==> src/rtl/cpu_uop_pkg.sv <==
// Shared micro-op definitions for decode_unit, uop_issue_queue and execute.
// Provides the 20-bit uop layout, field positions and a FLAGS helper.
package cpu_uop_pkg;

  localparam int unsigned UOP_W          = 20;
  localparam int unsigned UOP_ALU_LSB    = 16;
  localparam int unsigned UOP_MASK_BIT   = 15;
  localparam int unsigned UOP_LD_BIT     = 14;
  localparam int unsigned UOP_WR_BIT     = 13;
  localparam int unsigned UOP_FLAGS_BIT  = 12;
  localparam int unsigned UOP_DEST_LSB   = 8;
  localparam int unsigned UOP_ALUMUX_LSB = 6;
  localparam int unsigned UOP_B_LSB      = 3;
  localparam int unsigned UOP_A_LSB      = 0;

  // Field order matches the bit map, MSB first.
  typedef struct packed {
    logic [3:0] alu;
    logic       mask;
    logic       ld;
    logic       wr;
    logic       flags;
    logic [3:0] dest;
    logic [1:0] alu_mux;
    logic [2:0] b;
    logic [2:0] a;
  } uop_t;

  function automatic logic uop_sets_flags(input uop_t u);
    return u.flags;
  endfunction

endpackage

==> src/rtl/uop_issue_queue_if.sv <==
// Decoder feed and execute issue handshakes of the uop issue queue.
//   master : queue side (drives feed_req, issue_valid, issue_uop)
//   slave  : decoder/execute side
interface uop_issue_queue_if;
  import cpu_uop_pkg::*;

  logic       feed_req;
  logic       feed_ack;
  uop_t       uop_0;
  uop_t       uop_1;
  uop_t       uop_2;
  logic [1:0] uop_count;
  logic       issue_valid;
  logic       issue_ready;
  uop_t       issue_uop;

  modport master (
    output feed_req, issue_valid, issue_uop,
    input  feed_ack, uop_0, uop_1, uop_2, uop_count, issue_ready
  );

  modport slave (
    input  feed_req, issue_valid, issue_uop,
    output feed_ack, uop_0, uop_1, uop_2, uop_count, issue_ready
  );
endinterface

==> src/rtl/uop_fifo_mem.sv <==
// DEPTH x uop storage: up to 3 writes at consecutive (wrapping) addresses
// per cycle, one asynchronous read port.
//   clk, rst   : clock, synchronous active-high reset (clears all entries)
//   wr_en      : write the first wr_count uops of wr_uop starting at wr_ptr
//   rd_ptr     : read address, rd_uop is mem[rd_ptr]
module uop_fifo_mem
  import cpu_uop_pkg::*;
#(
  parameter int unsigned DEPTH = 8,
  localparam int unsigned PTR_W = $clog2(DEPTH)
) (
  input  logic             clk,
  input  logic             rst,
  input  logic             wr_en,
  input  logic [PTR_W-1:0] wr_ptr,
  input  logic [1:0]       wr_count,
  input  uop_t             wr_uop [3],
  input  logic [PTR_W-1:0] rd_ptr,
  output uop_t             rd_uop
);

  uop_t mem [DEPTH];

  always_ff @(posedge clk) begin
    if (rst) begin
      for (int i = 0; i < DEPTH; i++) mem[i] <= '0;
    end else if (wr_en) begin
      for (int i = 0; i < 3; i++) begin
        if (2'(i) < wr_count) mem[wr_ptr + PTR_W'(i)] <= wr_uop[i];
      end
    end
  end

  assign rd_uop = mem[rd_ptr];

endmodule

==> src/rtl/uop_issue_queue.sv <==
// Issue queue between decode_unit and execute: accepts 0-3 uop bundles,
// issues one uop per cycle and tracks queued/in-flight FLAGS writers.
//   clk, a_rst  : clock, synchronous active-high reset
//   bus         : feed handshake (feed_req/feed_ack/uop_0..2/uop_count)
//                 and issue handshake (issue_valid/issue_ready/issue_uop)
//   flag_commit : one in-flight FLAGS uop has written SF
//   flush       : discard queued uops; in-flight FLAGS uops still commit
//   sf_written  : nothing queued or in flight will write SF
//   occupancy   : current entry count
module uop_issue_queue
  import cpu_uop_pkg::*;
#(
  parameter int unsigned DEPTH        = 8,
  parameter int unsigned MAX_INFLIGHT = 4
) (
  input  logic                   clk,
  input  logic                   a_rst,
  uop_issue_queue_if.master      bus,
  input  logic                   flag_commit,
  input  logic                   flush,
  output logic                   sf_written,
  output logic [$clog2(DEPTH):0] occupancy
);

  localparam int unsigned PTR_W = $clog2(DEPTH);
  localparam int unsigned OCC_W = PTR_W + 1;
  localparam int unsigned IF_W  = 3;

  logic [PTR_W-1:0] head;
  logic [PTR_W-1:0] tail;
  logic [OCC_W-1:0] queued_flags;
  logic [IF_W-1:0]  inflight_flags;

  uop_t       wr_uop [3];
  uop_t       head_uop;
  logic       head_flags;
  logic       push;
  logic       pop;
  logic       pop_flags;
  logic       commit_ok;
  logic [1:0] push_n;
  logic [1:0] push_flags;

  assign wr_uop[0] = bus.uop_0;
  assign wr_uop[1] = bus.uop_1;
  assign wr_uop[2] = bus.uop_2;

  uop_fifo_mem #(.DEPTH(DEPTH)) u_mem (
    .clk      (clk),
    .rst      (a_rst),
    .wr_en    (push),
    .wr_ptr   (tail),
    .wr_count (bus.uop_count),
    .wr_uop   (wr_uop),
    .rd_ptr   (head),
    .rd_uop   (head_uop)
  );

  // Handshake outputs are derived from registered state plus flush only.
  always_comb begin
    head_flags      = uop_sets_flags(head_uop);
    bus.issue_uop   = head_uop;
    // Room for a full 3-uop bundle is required before asking for one.
    bus.feed_req    = !flush && (occupancy <= OCC_W'(DEPTH - 3));
    bus.issue_valid = (occupancy != '0) && !flush &&
                      !(head_flags && (inflight_flags == IF_W'(MAX_INFLIGHT)));
    push            = bus.feed_req && bus.feed_ack;
    push_n          = push ? bus.uop_count : 2'd0;
    pop             = bus.issue_valid && bus.issue_ready;
    pop_flags       = pop && head_flags;
    commit_ok       = flag_commit && (inflight_flags != '0);
    sf_written      = (queued_flags == '0) && (inflight_flags == '0);
    push_flags      = 2'd0;
    for (int i = 0; i < 3; i++) begin
      if (2'(i) < push_n && uop_sets_flags(wr_uop[i])) push_flags = push_flags + 2'd1;
    end
  end

  // Pointer, occupancy and FLAGS accounting.
  always_ff @(posedge clk) begin
    if (a_rst) begin
      head           <= '0;
      tail           <= '0;
      occupancy      <= '0;
      queued_flags   <= '0;
      inflight_flags <= '0;
    end else begin
      if (flush) begin
        head         <= '0;
        tail         <= '0;
        occupancy    <= '0;
        queued_flags <= '0;
      end else begin
        head         <= head + PTR_W'(pop);
        tail         <= tail + PTR_W'(push_n);
        occupancy    <= occupancy + OCC_W'(push_n) - OCC_W'(pop);
        queued_flags <= queued_flags + OCC_W'(push_flags) - OCC_W'(pop_flags);
      end
      // pop is forced low during flush, so only commits move this then.
      inflight_flags <= inflight_flags + IF_W'(pop_flags) - IF_W'(commit_ok);
    end
  end

  a_no_spurious_commit : assert property (@(posedge clk) disable iff (a_rst)
    !(flag_commit && (inflight_flags == '0)))
    else $error("flag_commit with no FLAGS uop in flight");

endmodule

==> src/flat_wrapper.sv <==
// flat-port wrapper written by rule: the top's interface ports become plain ports
module uop_issue_queue_flat import cpu_uop_pkg::*;
#(
  parameter int unsigned DEPTH        = 8,
  parameter int unsigned MAX_INFLIGHT = 4
)
  (clk, a_rst, flag_commit, flush, sf_written, occupancy, bus_feed_req, bus_issue_valid, bus_issue_uop, bus_feed_ack, bus_uop_0, bus_uop_1, bus_uop_2, bus_uop_count, bus_issue_ready);
  uop_issue_queue_if bus_i ();
  input  logic clk;
  input  logic a_rst;
  input  logic flag_commit;
  input  logic flush;
  output logic sf_written;
  output logic [$clog2(DEPTH):0] occupancy;
  output wire logic [$bits(bus_i.feed_req)-1:0] bus_feed_req;
  output wire logic [$bits(bus_i.issue_valid)-1:0] bus_issue_valid;
  output wire logic [$bits(bus_i.issue_uop)-1:0] bus_issue_uop;
  input wire logic [$bits(bus_i.feed_ack)-1:0] bus_feed_ack;
  input wire logic [$bits(bus_i.uop_0)-1:0] bus_uop_0;
  input wire logic [$bits(bus_i.uop_1)-1:0] bus_uop_1;
  input wire logic [$bits(bus_i.uop_2)-1:0] bus_uop_2;
  input wire logic [$bits(bus_i.uop_count)-1:0] bus_uop_count;
  input wire logic [$bits(bus_i.issue_ready)-1:0] bus_issue_ready;
  assign bus_feed_req = bus_i.feed_req;
  assign bus_issue_valid = bus_i.issue_valid;
  assign bus_issue_uop = bus_i.issue_uop;
  assign bus_i.feed_ack = bus_feed_ack;
  assign bus_i.uop_0 = bus_uop_0;
  assign bus_i.uop_1 = bus_uop_1;
  assign bus_i.uop_2 = bus_uop_2;
  assign bus_i.uop_count = bus_uop_count;
  assign bus_i.issue_ready = bus_issue_ready;
  uop_issue_queue #(.DEPTH(DEPTH), .MAX_INFLIGHT(MAX_INFLIGHT)) u_core (.clk(clk), .a_rst(a_rst), .bus(bus_i), .flag_commit(flag_commit), .flush(flush), .sf_written(sf_written), .occupancy(occupancy));
endmodule
==> config.mk <==
export PLATFORM = ihp-sg13g2
export DESIGN_NAME = uop_issue_queue_flat
export DESIGN_NICKNAME = d
export VERILOG_FILES = /design/src/rtl/cpu_uop_pkg.sv /design/src/rtl/uop_issue_queue_if.sv /design/src/rtl/uop_fifo_mem.sv /design/src/rtl/uop_issue_queue.sv /design/src/flat_wrapper.sv
export SDC_FILE = /design/constraint.sdc
export NUM_CORES = 1
export LEC_CHECK = 0
export BUFFER_PORTS_ARGS = -buffer_cell sg13g2_buf_2
export CORE_UTILIZATION = 61
export DETAILED_ROUTE_END_ITERATION = 10
export GPL_TIMING_DRIVEN = 1
export MAX_ROUTING_LAYER = Metal4
export PLACE_DENSITY_LB_ADDON = 0.25
export SYNTH_ARGS = -nofsm -noshare
export SYNTH_HDL_FRONTEND = slang
export SYNTH_HIERARCHICAL = 1
export SYNTH_SLANG_ARGS = --single-unit
==> constraint.sdc <==
create_clock -name clk -period 3 [get_ports clk]
set_input_delay 0 -clock clk [delete_from_list [all_inputs] [get_ports clk]]
set_output_delay 0 -clock clk [all_outputs]
set_load 0.005 [all_outputs]
==> results of run 1 <==
final cells by class:
class,instances,area [um2]
clock buffer,49,1500
timing repair buffer,415,3380
inverter,8,43.5
tie,177,1280
clock inverter,15,81.6
fill,1897,11800
sequential,177,8670
multi-input combinational,1079,13700
metrics by stage:
stage | worst slack [ps] | cell area (um2) | util, %
final | 498 | 28600 | 70.9
after global routing | 365 | 28600 | 70.9
after CTS | 488 | 28600 | 70.9
after detailed placement | 802 | 26700 | 66.1
after global placement | 902 | 26700 | 66.1
after floorplan | 1330 | 26200 | -
flip-flops by register name, indices dropped and copies added, names as in the netlist:
register,count
u_core/tail,3
u_core/occupancy,4
u_core/head,3
u_core/inflight_flags,3
u_core/queued_flags,4
u_core/u_mem/mem,160
metal layers:
layer	global-route usage (%)	vias to the layer above	share of wire (%)
Metal4	0.465	0	7.3
Metal5	-	-	0
Metal2	32.4	6435	45
Metal1	-	6722	-
Metal3	22.9	921	48
placed cells by master (no fill, tap or decap), types with 16 or more instances in the layout:
cell type      netlist  routed
buf_2              111      99
nand3_1            174     174
mux2_1             182     182
nor2b_1             24      24
buf_8               10      33
buf_1              132     295
dlygate4sd3_1        0      21
inv_1                8      23
buf_16               0      16
and2_1              49      49
nand4_1            503     503
nor2_1              19      19
dfrbpq_1           177     177
tiehi                2     177
mux4_1              40      40
where the power goes:
group / internal [uW] / switching (uW) / total (uW)
Combinational: 188 / 321 / 509
Sequential: 3230 / 11.6 / 3240
Clock: 1600 / 826 / 2430
final timing paths:
path	start	endpoint	slack, ps
worst max register to register	u_core/occupancy[1]$_SDFF_PP0_	u_core/u_mem/mem[3][11]$_DFFE_PP_	720
worst max-delay path	u_core/head[2]$_SDFF_PP0_	bus_issue_uop[7]	500
worst min register to register	u_core/u_mem/mem[5][18]$_DFFE_PP_	u_core/u_mem/mem[5][18]$_DFFE_PP_	320
worst min-delay path	bus_uop_1[9]	u_core/u_mem/mem[0][9]$_DFFE_PP_	30
kinds of logic after synthesis:
logic type             synth area share [%]
AND/OR/NAND/NOR                        33.2
buffers and inverters                  10.3
multiplexers                           19.4
flip-flops                             34.8
AO/OA/AOI/OAI                          1.08
XOR/XNOR                               1.16
other                                0.0582
worst register-to-register path: stages (launching register included):
cell and delay (ps):
dfrbpq_1 220, nand2_1 100, and3_1 220, nor2b_2 230, buf_1 190, buf_1 190, buf_1 180, buf_1 200
buf_1 170, buf_1 170, nand4_1 130, nand3_1 70, mux2_1 110
==> reports/results.txt, run 1 <==
Seq cells post-synth -> 177
Yosys warning total -> 5
Netlist Area Pre-Place -> 24900 um2
Number of global-route vias before repair -> 13400
Gpl congestion -> 0.693
GR Overflow Total -> 0
Count of hold-fix buffers inserted at cts -> 21
Total CTS buffers -> 49
CTS clk-pin slew, worst paths -> 30 ps
Metal4 routed WL -> 4.27 mm
Die Width -> 237 um
Routed length per instance -> 30.7 um
RSZ-0062 raised after global routing -> no
Layout cell share with drive strength beyond 1 -> 7.92%
Critical Path RT -> 3000 ps
Leak Pwr -> 0.900 uW
CP Class -> reg2out
Crit. End Element -> output port
Mean Syn Cell Area -> 16.2 um2
Hold violation count in the final report -> 0
Vias -> 14100
Hold_ws -> 25.6 ps
I/O Buffers -> 94
Pin count of the biggest net entering global routing -> 17
Most common cell in the netlist -> nand4_1
Metal2 Wirelength -> 26.6 mm
Crit path DAT -> 2500 ps
Worst Clk Skew -> 10.5 ps
Worst reg2reg path depth -> 12
Synth top cells by count -> 503 x nand4_1, 182 x mux2_1, 177 x dfrbpq_1
DRC Markers -> 0
HPWL Detailed -> 44.4 mm
Power consumption -> 6170 uW
Row count -> 53
Most common cell on crit path -> buf_1
Floorplan die height -> 237 um
Slowest stage delay, CP -> 430 ps
Final min period -> 2500 ps
Number of antenna-violating nets in the routed design -> 0
Root Driver -> buf_8
Crit path max fanout -> 8
Final Max Tran Viols -> 0
Die Area -> 56200 um2
Max Cap Viol -> 0
Peak VDD IR -> 4.53 mV
CP Cell Sequence -> buf_1 -> buf_1 -> buf_1 -> mux4_1 -> mux2_1 -> buf_2
# nets final -> 1975
Crit-path slowest cell -> buf_1
Metal3 routed WL -> 28.1 mm
Sequential area share after synthesis -> 34.8%
Top cell type's share of synthesized area -> 34.8%
# diodes -> 0
Top FF cell, synth -> dfrbpq_1
Final period util -> 83.4%
Synth Instances -> 1541
DRT Wirelength -> 58.9 mm
CP Launch Type -> flop
# Post-CTS Setup Buffers -> 0
H-Tree Depth -> 5
DR vias/cell -> 7.33
Starting Density -> 61.7%
Worst Path Buf+Inv -> 4
DR pass1 iterations -> 5
Area grow syn2layout -> 14.9%
I/O pins -> 95
CTS max path bufs -> 3
Power per Cell Area -> 216 nW/um2
Core box area -> 40400 um2
Tap cells -> 0
Hold Crit Depth -> 4
Final setup vio count -> 0
CP Depth -> 6
Achievable frequency -> 0.400 GHz
CTS tree -> built
Synth area leaders -> dfrbpq_1 35%, nand4_1 22%, mux2_1 13%, nand3_1 6.3%, mux4_1 6.1%
CTS resizes -> 0
Clock Latency Late Sink -> 380 ps
Failing checks -> fanout limit
Final Non-Filler Cells -> 1920
DR iter-0 viols -> 1753
Outcome -> finished with violations
Slew margin rel. -> 81.4%
Critical path's top delay family -> buffers and inverters
Netlist cell types -> 33
Initial antenna violation count -> 0
CTS Sinks -> 177
Hold crit path type -> in2reg
Worst Tran Pin Value -> 467 ps
Setup_tns -> 0 ps
Post-synth top area cell -> dfrbpq_1
Cell total after placement -> 1835
Pins over their fanout limit -> 1
First-pass GRT wire length -> 91.1 mm
All-Layer GR Usage -> 18.9%
No activity file was read; power rests on OpenSTA's default activity.
==> run 2, diff against run 1 <==
ABC_AREA = 1   (was default)
CORE_UTILIZATION = 56   (was 61)
clock period = 2.03 ns   (was 3 ns; I/O delays follow)
==> reports/results.txt, run 2 <==
Outcome -> finished with violations
Failing checks -> fanout limit
Final Cell Area -> 26900 um2 (-6.0%)
Floorplan die height -> 236 um (-0.64%)
Metal4 routed WL -> 4.35 mm (+1.7%)
Placed Area -> 24800 um2 (-7.3%)
Tap cells -> 0 (unchanged)
Hold crit path type -> in2reg
Clock network power share -> 39.6% (+0.3 points)
Seq cells post-synth -> 177 (unchanged)
DR iter-0 viols -> 1064 (-39%)
CTS Sinks -> 177 (unchanged)
Netlist Area Pre-Place -> 22500 um2 (-9.6%)
Final Max Tran Viols -> 0 (unchanged)
Most common cell on crit path -> nand3_1
Final period util -> 93.2%
Post-synth top area cell -> dfrbpq_1
Most common cell in the netlist -> nor2_1
CTS max path bufs -> 3 (unchanged)
Critical Path RT -> 2280 ps (-720 ps)
DRT Wirelength -> 57.0 mm (-3.3%)
Yosys warning total -> 5 (unchanged)
Most frequent cells in the layout -> 382 x nor2_1, 299 x nand2_1, 224 x o21ai_1, 220 x nand3_1, 183 x buf_1
GR Overflow Total -> 0 (unchanged)
Clock Latency Late Sink -> 370 ps (about the same)
HPWL Detailed -> 44.2 mm (-0.46%)
DRC Markers -> 0 (unchanged)
# diodes -> 0 (unchanged)
Core box area -> 39300 um2 (-2.6%)
CP Launch Type -> flop
Fin util -> 68.4% (-2.5 points)
Peak VDD IR -> 13.4 mV (+200%)
Largest register FFs -> 160 (unchanged)
DR pass1 iterations -> 5 (unchanged)
Logic pwr share -> 6.7% (-1.5 points)
Leak Pwr -> 0.926 uW (+2.9%)
Crit path max fanout -> 6 (-2)
Worst flop-to-flop path startpoint -> u_core/head[2]$_SDFF_PP0_
Metal4 Use GR -> 0.423% (-0.041 points)
Grt peak-use layer -> Metal2
Worst reg2reg path depth -> 17 (+5)
Synth top cells by count -> 382 x nor2_1, 300 x nand2_1, 224 x o21ai_1
Worst setup path end -> u_core/queued_flags[3]$_SDFF_PP0_
Commonest non-fill, non-tap cell in the layout -> nor2_1
Gpl congestion -> 0.683 (-1.4%)
Achievable frequency -> 0.529 GHz
Pins over their fanout limit -> 1 (unchanged)
Metal3 routed WL -> 24.2 mm (-14%)
Top reg by flops -> u_core/u_mem/mem
Total CTS buffers -> 49 (unchanged)
Root Driver -> buf_8
Top FF cell, synth -> dfrbpq_1
CTS tree -> built
GRT Metal2 Usage -> 34.3% (+1.9 points)
R2R Path End -> u_core/queued_flags[3]$_SDFF_PP0_
H-Tree Depth -> 5 (unchanged)
All-Layer GR Usage -> 18.6% (-0.37 points)
Die Area -> 55500 um2 (-1.3%)
Starting Density -> 57.3% (-4.4 points)
Crit-path slowest cell -> dfrbpq_1
Slew margin rel. -> 79.9% (-1.5 points)
Crit. End Element -> flop
Worst Clk Skew -> 4.61 ps (-5.85 ps)
Hold_ws -> 17.4 ps (-8.19 ps)
Max Cap Viol -> 0 (unchanged)
Reg2reg setup slack -> 140 ps (-580 ps)
Area grow syn2layout -> 19.4%
Crit. Startpoint -> u_core/head[2]$_SDFF_PP0_
Top cell type's share of synthesized area -> 38.5% (+3.7 points)
Crit path DAT -> 2140 ps (-360 ps)
Power per Cell Area -> 336 nW/um2 (+56%)
I/O pins -> 95 (unchanged)
Final min period -> 1890 ps
Switching power of the nets -> 1640 uW (+42%)
Metal3 Track Usage GR -> 20.5% (-2.5 points)
Synth area leaders -> dfrbpq_1 38%, nor2_1 12%, nand2_1 9.7%, o21ai_1 9.0%, nand3_1 8.9%
Vias -> 13600 (-3.3%)
DR vias/cell -> 6.03 (-18%)
I/O Buffers -> 94 (unchanged)
CP Class -> reg2reg
Layout cell share with drive strength beyond 1 -> 9.61% (+1.7 points)
First-pass GRT wire length -> 88.3 mm (-3.1%)
Worst Tran Pin Value -> 504 ps (+37.7 ps)
Number of global-route vias before repair -> 12800 (-4.9%)
Netlist cell types -> 30 (-9.1%)
# nets final -> 2312 (+17%)
Mean Syn Cell Area -> 12.3 um2 (-24%)
Initial antenna violation count -> 0 (unchanged)
Synth Instances -> 1837 (+19%)
Reg power frac -> 53.8% (+1.3 points)
Final setup vio count -> 0 (unchanged)
Slowest stage delay, CP -> 240 ps (-190 ps)
Die Width -> 236 um (-0.64%)
Metal2 Wirelength -> 28.5 mm (+7.3%)
Hold violation count in the final report -> 0 (unchanged)
CTS clk-pin slew, worst paths -> 30 ps (about the same)
Routed length per instance -> 25.3 um (-18%)
Switching Fraction -> 18.1% (-0.61 points)
Row count -> 52 (-1.9%)
Pin count of the biggest net entering global routing -> 17 (unchanged)
CP Cell Sequence -> buf_2 -> o21ai_1 -> a22oi_1 -> a21oi_2 -> nand3_1 -> nand2b_1 -> a21oi_2 -> nand2_2 -> nor2b_2 -> nand3_1 -> nand2b_1 -> nand2_2 -> nand2_2 -> nand3_1 -> nand3_1 -> nand2_1 -> nor2b_1
Number of antenna-violating nets in the routed design -> 0 (unchanged)
Largest regs -> u_core/u_mem/mem (160), u_core/occupancy (4), u_core/queued_flags (4)
Sequential area share after synthesis -> 38.5% (+3.7 points)
Cell internal pwr -> 7390 uW (+47%)
[run 2: changes by cell type in the layout (fill, tap and decap cells not counted), moves of 82 or more]
| cell | previous run | this run |
|---|---|---|
| buf_1 | 295 | 183 |
| nand2b_1 | 4 | 86 |
| nand4_1 | 503 | 60 |
| nor2_1 | 19 | 382 |
| inv_1 | 23 | 106 |
| o21ai_1 | 4 | 224 |
| nand2_1 | 10 | 299 |
| mux2_1 | 182 | 0 |
[run 2: worst min-delay path by stage]
stage / from / endpoint / cells past startpoint
3_3_place_gp: flush / bus_feed_req / 5
6_report: bus_uop_2[11] / u_core/u_mem/mem[3][11]$_DFFE_PP_ / 5
4_1_cts: flag_commit / u_core/inflight_flags[0]$_SDFF_PP0_ / 7
3_5_place_dp: flush / bus_feed_req / 5
2_1_floorplan: a_rst / u_core/inflight_flags[2]$_SDFF_PP0_ / 1
5_1_grt: flag_commit / u_core/inflight_flags[0]$_SDFF_PP0_ / 7
[run 2: layout make-up]
class,count,area [um2]
fill,2016,12400
multi-input combinational,1404,11800
sequential,177,8670
timing repair buffer,340,3010
clock buffer,49,1500
tie,177,1280
inverter,95,528
clock inverter,15,81.6
[run 2: logic make-up after synthesis]
logic type | after synthesis | synth area share (%)
AOI/OAI and AO/OA | 273 | 11.2
DFF | 177 | 38.5
and+or+nand+nor | 1119 | 40.4
buffers and inverters | 254 | 9.05
other | 2 | 0.0644
xor gates and xnor gates | 12 | 0.773
[run 2: power groups by stage]
stage | clock network, uW | registers (uW) | logic [uW]
2_1_floorplan | 0 | 4890 | 351
3_3_place_gp | 0 | 4900 | 536
3_5_place_dp | 0 | 4900 | 552
4_1_cts | 3580 | 4850 | 587
5_1_grt | 3750 | 4860 | 667
6_report | 3570 | 4860 | 604
[run 2: timing repair]
action                     in CTS  in global routing
setup endpoints to repair      10                 22
hold endpoints to repair      137                  0
setup buffers                   0                  9
gates cloned                    0                  0
hold buffers                   27                  0
pin swaps                       0                  3
resized for setup               6                 15
[run 2: routing by layer]
metal   up-vias  part of all wire [%]
Metal1     6774                     -
Metal2     6132                    50
Metal3      702                    42
Metal4        0                   7.6
Metal5        -                     0
[run 2: critical path, delay by kind of cell, from the launching register on]
family	cells	cell delay [ps]
flip-flops	1	240
AO/OA/AOI/OAI	4	390
AND/OR/NAND/NOR	12	1000
buffers and inverters	1	130
[run 2: stage by stage]
stage	total power [uW]	worst slack, ps	TNS, ps	instances
3_3_place_gp	5430	119	0	2157
6_report	9030	138	0	2257
2_1_floorplan	5240	35.8	0	2012
5_1_grt	9280	-42.2	-57.5	2257
4_1_cts	9020	20.1	0	2248
3_5_place_dp	5450	31.1	0	2157
==> run 3, diff against run 2 <==
CORE_UTILIZATION = 55   (was 56)
GPL_TIMING_DRIVEN = 0   (was 1)
SYNTH_HIERARCHICAL = default   (was 1)
==> reports/results.txt, run 3 <==
Total CTS buffers -> 49 (unchanged)
Fin util -> 70.4% (+2.0 points)
Final period util -> 97.4% (+4.2 points)
Final Non-Filler Cells -> 1911 (-15%)
Metal3 routed WL -> 33.6 mm (+39%)
H-Tree Depth -> 5 (unchanged)
Metal4 routed WL -> 12.1 mm (+180%)
CTS tree -> built
Synth area leaders -> dfrbpq_1 43%, nand3_1 10%, nand2_1 8.8%, a22oi_1 5.7%, o21ai_1 5.5%
Initial antenna violation count -> 0 (unchanged)
Area grow syn2layout -> 25.8%
DR pass1 iterations -> 6 (+1)
Die Width -> 227 um (-3.7%)
Slew margin rel. -> 77.3% (-2.6 points)
Peak VDD IR -> 19.9 mV (+48%)
Hold crit path type -> in2reg
Sequential area share after synthesis -> 42.8% (+4.3 points)
DR top layer -> Metal4
Multiplexer share of the synthesized area -> 1.70% (+1.7 points)
Core box area -> 36200 um2 (-8.0%)
# nets final -> 1966 (-15%)
Largest family of logic cells by synthesized area -> simple AND/OR/NAND/NOR gates
I/O Buffers -> 40 (-57%)
Failing checks -> fanout limit
Gpl congestion -> 0.699 (+2.4%)
Crit path DAT -> 1980 ps (-160 ps)
Die Area -> 51500 um2 (-7.2%)
GR Overflow Total -> 0 (unchanged)
Yosys warning total -> 1 (-4)
Pins over their fanout limit -> 1 (unchanged)
CP Launch Type -> flop
DRC Markers -> 0 (unchanged)
Commonest non-fill, non-tap cell in the layout -> nand2_1
Netlist cell types -> 33 (+10%)
Number of antenna-violating nets in the routed design -> 0 (unchanged)
Cell total after placement -> 1788 (-17%)
Floorplan die height -> 227 um (-3.7%)
Root Driver -> buf_8
Setup_tns -> 0 ps (unchanged)
First-pass GRT wire length -> 104 mm (+18%)
Synth top cells by count -> 245 x nand2_1, 233 x nand3_1, 177 x dfrbpq_1
CP Class -> reg2out
Post-synth top area cell -> dfrbpq_1
Top FF cell, synth -> dfrbpq_1
Synth Instances -> 1467 (-20%)
Xor and xnor area share after synthesis -> 0.717% (-0.056 points)
Crit path max fanout -> 8 (+2)
Vias -> 13600 (-0.42%)
Largest regs -> u_core.u_mem.mem (160), u_core.occupancy (4), u_core.queued_flags (4)
Final min period -> 1980 ps (+85.4 ps)
Mean Syn Cell Area -> 13.8 um2 (+13%)
DRT Wirelength -> 74.1 mm (+30%)
Final setup vio count -> 0 (unchanged)
Metal2 Wirelength -> 28.4 mm (-0.46%)
CTS max path bufs -> 3 (unchanged)
Leak Pwr -> 0.836 uW (-9.7%)
Largest register FFs -> 160 (unchanged)
Tap cells -> 0 (unchanged)
Most frequent cells in the layout -> 244 x nand2_1, 233 x nand3_1, 177 x tiehi, 176 x dfrbpq_1, 157 x buf_1
Critical Path RT -> 2030 ps (-250 ps)
Hold violation count in the final report -> 0 (unchanged)
CTS Sinks -> 177 (unchanged)
Seq cells post-synth -> 177 (unchanged)
Simple-Gate Fraction of Synth Area -> 27.4% (-13 points)
DR iter-0 viols -> 2032 (+91%)
Worst Tran Pin Value -> 569 ps (+64.3 ps)
Achievable frequency -> 0.506 GHz (-4.3%)
HPWL Detailed -> 54.9 mm (+24%)
Most common cell in the netlist -> nand2_1
All-Layer GR Usage -> 25.8% (+7.3 points)
Top cell type's share of synthesized area -> 42.8% (+4.3 points)
Number of global-route vias before repair -> 12500 (-2.1%)
# fillers -> 1765 (-12%)
Final Max Tran Viols -> 0 (unchanged)
Worst Clk Skew -> 18.5 ps (+13.9 ps)
Layout cell share with drive strength beyond 1 -> 13.7% (+4.0 points)
Crit. End Element -> output port
# diodes -> 0 (unchanged)
Clock Latency Late Sink -> 390 ps (+20 ps)
Outcome -> finished with violations
Max Cap Viol -> 0 (unchanged)
I/O pins -> 95 (unchanged)
CTS clk-pin slew, worst paths -> 30 ps (about the same)
Pin count of the biggest net entering global routing -> 17 (unchanged)
Row count -> 50 (-3.8%)
Power per Cell Area -> 356 nW/um2 (+6.1%)
Top reg by flops -> u_core.u_mem.mem
Netlist Area Pre-Place -> 20300 um2 (-10%)
Routed length per instance -> 38.8 um (+54%)
Starting Density -> 56.0% (-1.3 points)
Compound-Gate Fraction of Synth Area -> 17.2% (+6.0 points)
DR vias/cell -> 7.09 (+18%)
-- run 3: stage by stage --
stage	power [uW]	area [um2]	hold slack [ps]	setup slack, ps
4_1_cts	8980	25200	0.701	6.80
5_1_grt	9240	25500	1.10	-1.63
3_3_place_gp	5350	21900	226	252
6_report	9080	25500	15.9	52.9
2_1_floorplan	5160	21500	76.4	687
3_5_place_dp	5400	22700	221	-277
-- run 3: per-layer routing --
metal	global-route usage (%)	vias to the layer above
Metal1	-	5881
Metal2	41.9	6175
Metal3	30.6	1495
Metal4	3.60	0
Metal5	-	-
-- run 3: cells by family after synthesis --
family	Yosys count
simple gates	673
compound gates	331
xor+xnor	10
mux	19
buf+inv	256
flops	177
other cells	1
-- run 3: worst paths after layout --
check                                          from                           endpoint  slack [ps]  cells past startpoint
setup / recovery          u_core.head[2]$_SDFF_PP0_                  bus_issue_uop[18]          50                     13
hold / removal                         bus_uop_1[0]   u_core.u_mem.mem[2][0]$_DFFE_PP_          20                      3
setup reg to reg          u_core.tail[0]$_SDFF_PP0_  u_core.u_mem.mem[1][18]$_DFFE_PP_          80                     11
hold reg to reg   u_core.u_mem.mem[0][10]$_DFFE_PP_  u_core.u_mem.mem[0][10]$_DFFE_PP_         290                      2
-- run 3: repair_timing --
action | in CTS | in global routing
setup buffers | 3 | 3
gates resized for setup | 41 | 53
pin swaps | 1 | 5
hold buffers | 52 | 1
endpoints found under the hold margin | 141 | 2
endpoints found under the setup margin | 93 | 140
-- run 3: where the power goes --
group / internal (uW) / switching [uW]
combinational: 216 / 435
sequential: 4800 / 23.8
clock: 2360 / 1240
-- run 3: worst max-delay path, cell delays in order, from the launching register on --
cell	delay, ps
dfrbpq_1	180
buf_8	70
buf_4	100
inv_8	30
buf_16	60
buf_4	110
buf_2	100
buf_4	130
buf_1	180
buf_4	200
o21ai_1	90
o21ai_1	90
mux2_1	160
buf_2	90
-- run 3: cell type report --
| cell class | count | area, um2 | share of cell area [%] |
|---|---|---|---|
| Buffer | 161 | 1520 | 5.95 |
| Clock buffer | 49 | 1500 | 5.90 |
| Clock inverter | 15 | 81.6 | 0.320 |
| Inverter | 95 | 543 | 2.13 |
| Multi-Input combinational cell | 1033 | 9550 | 37.5 |
| Sequential cell | 177 | 8670 | 34.0 |
| Tie cell | 177 | 1280 | 5.04 |
| Timing Repair Buffer | 204 | 2340 | 9.19 |
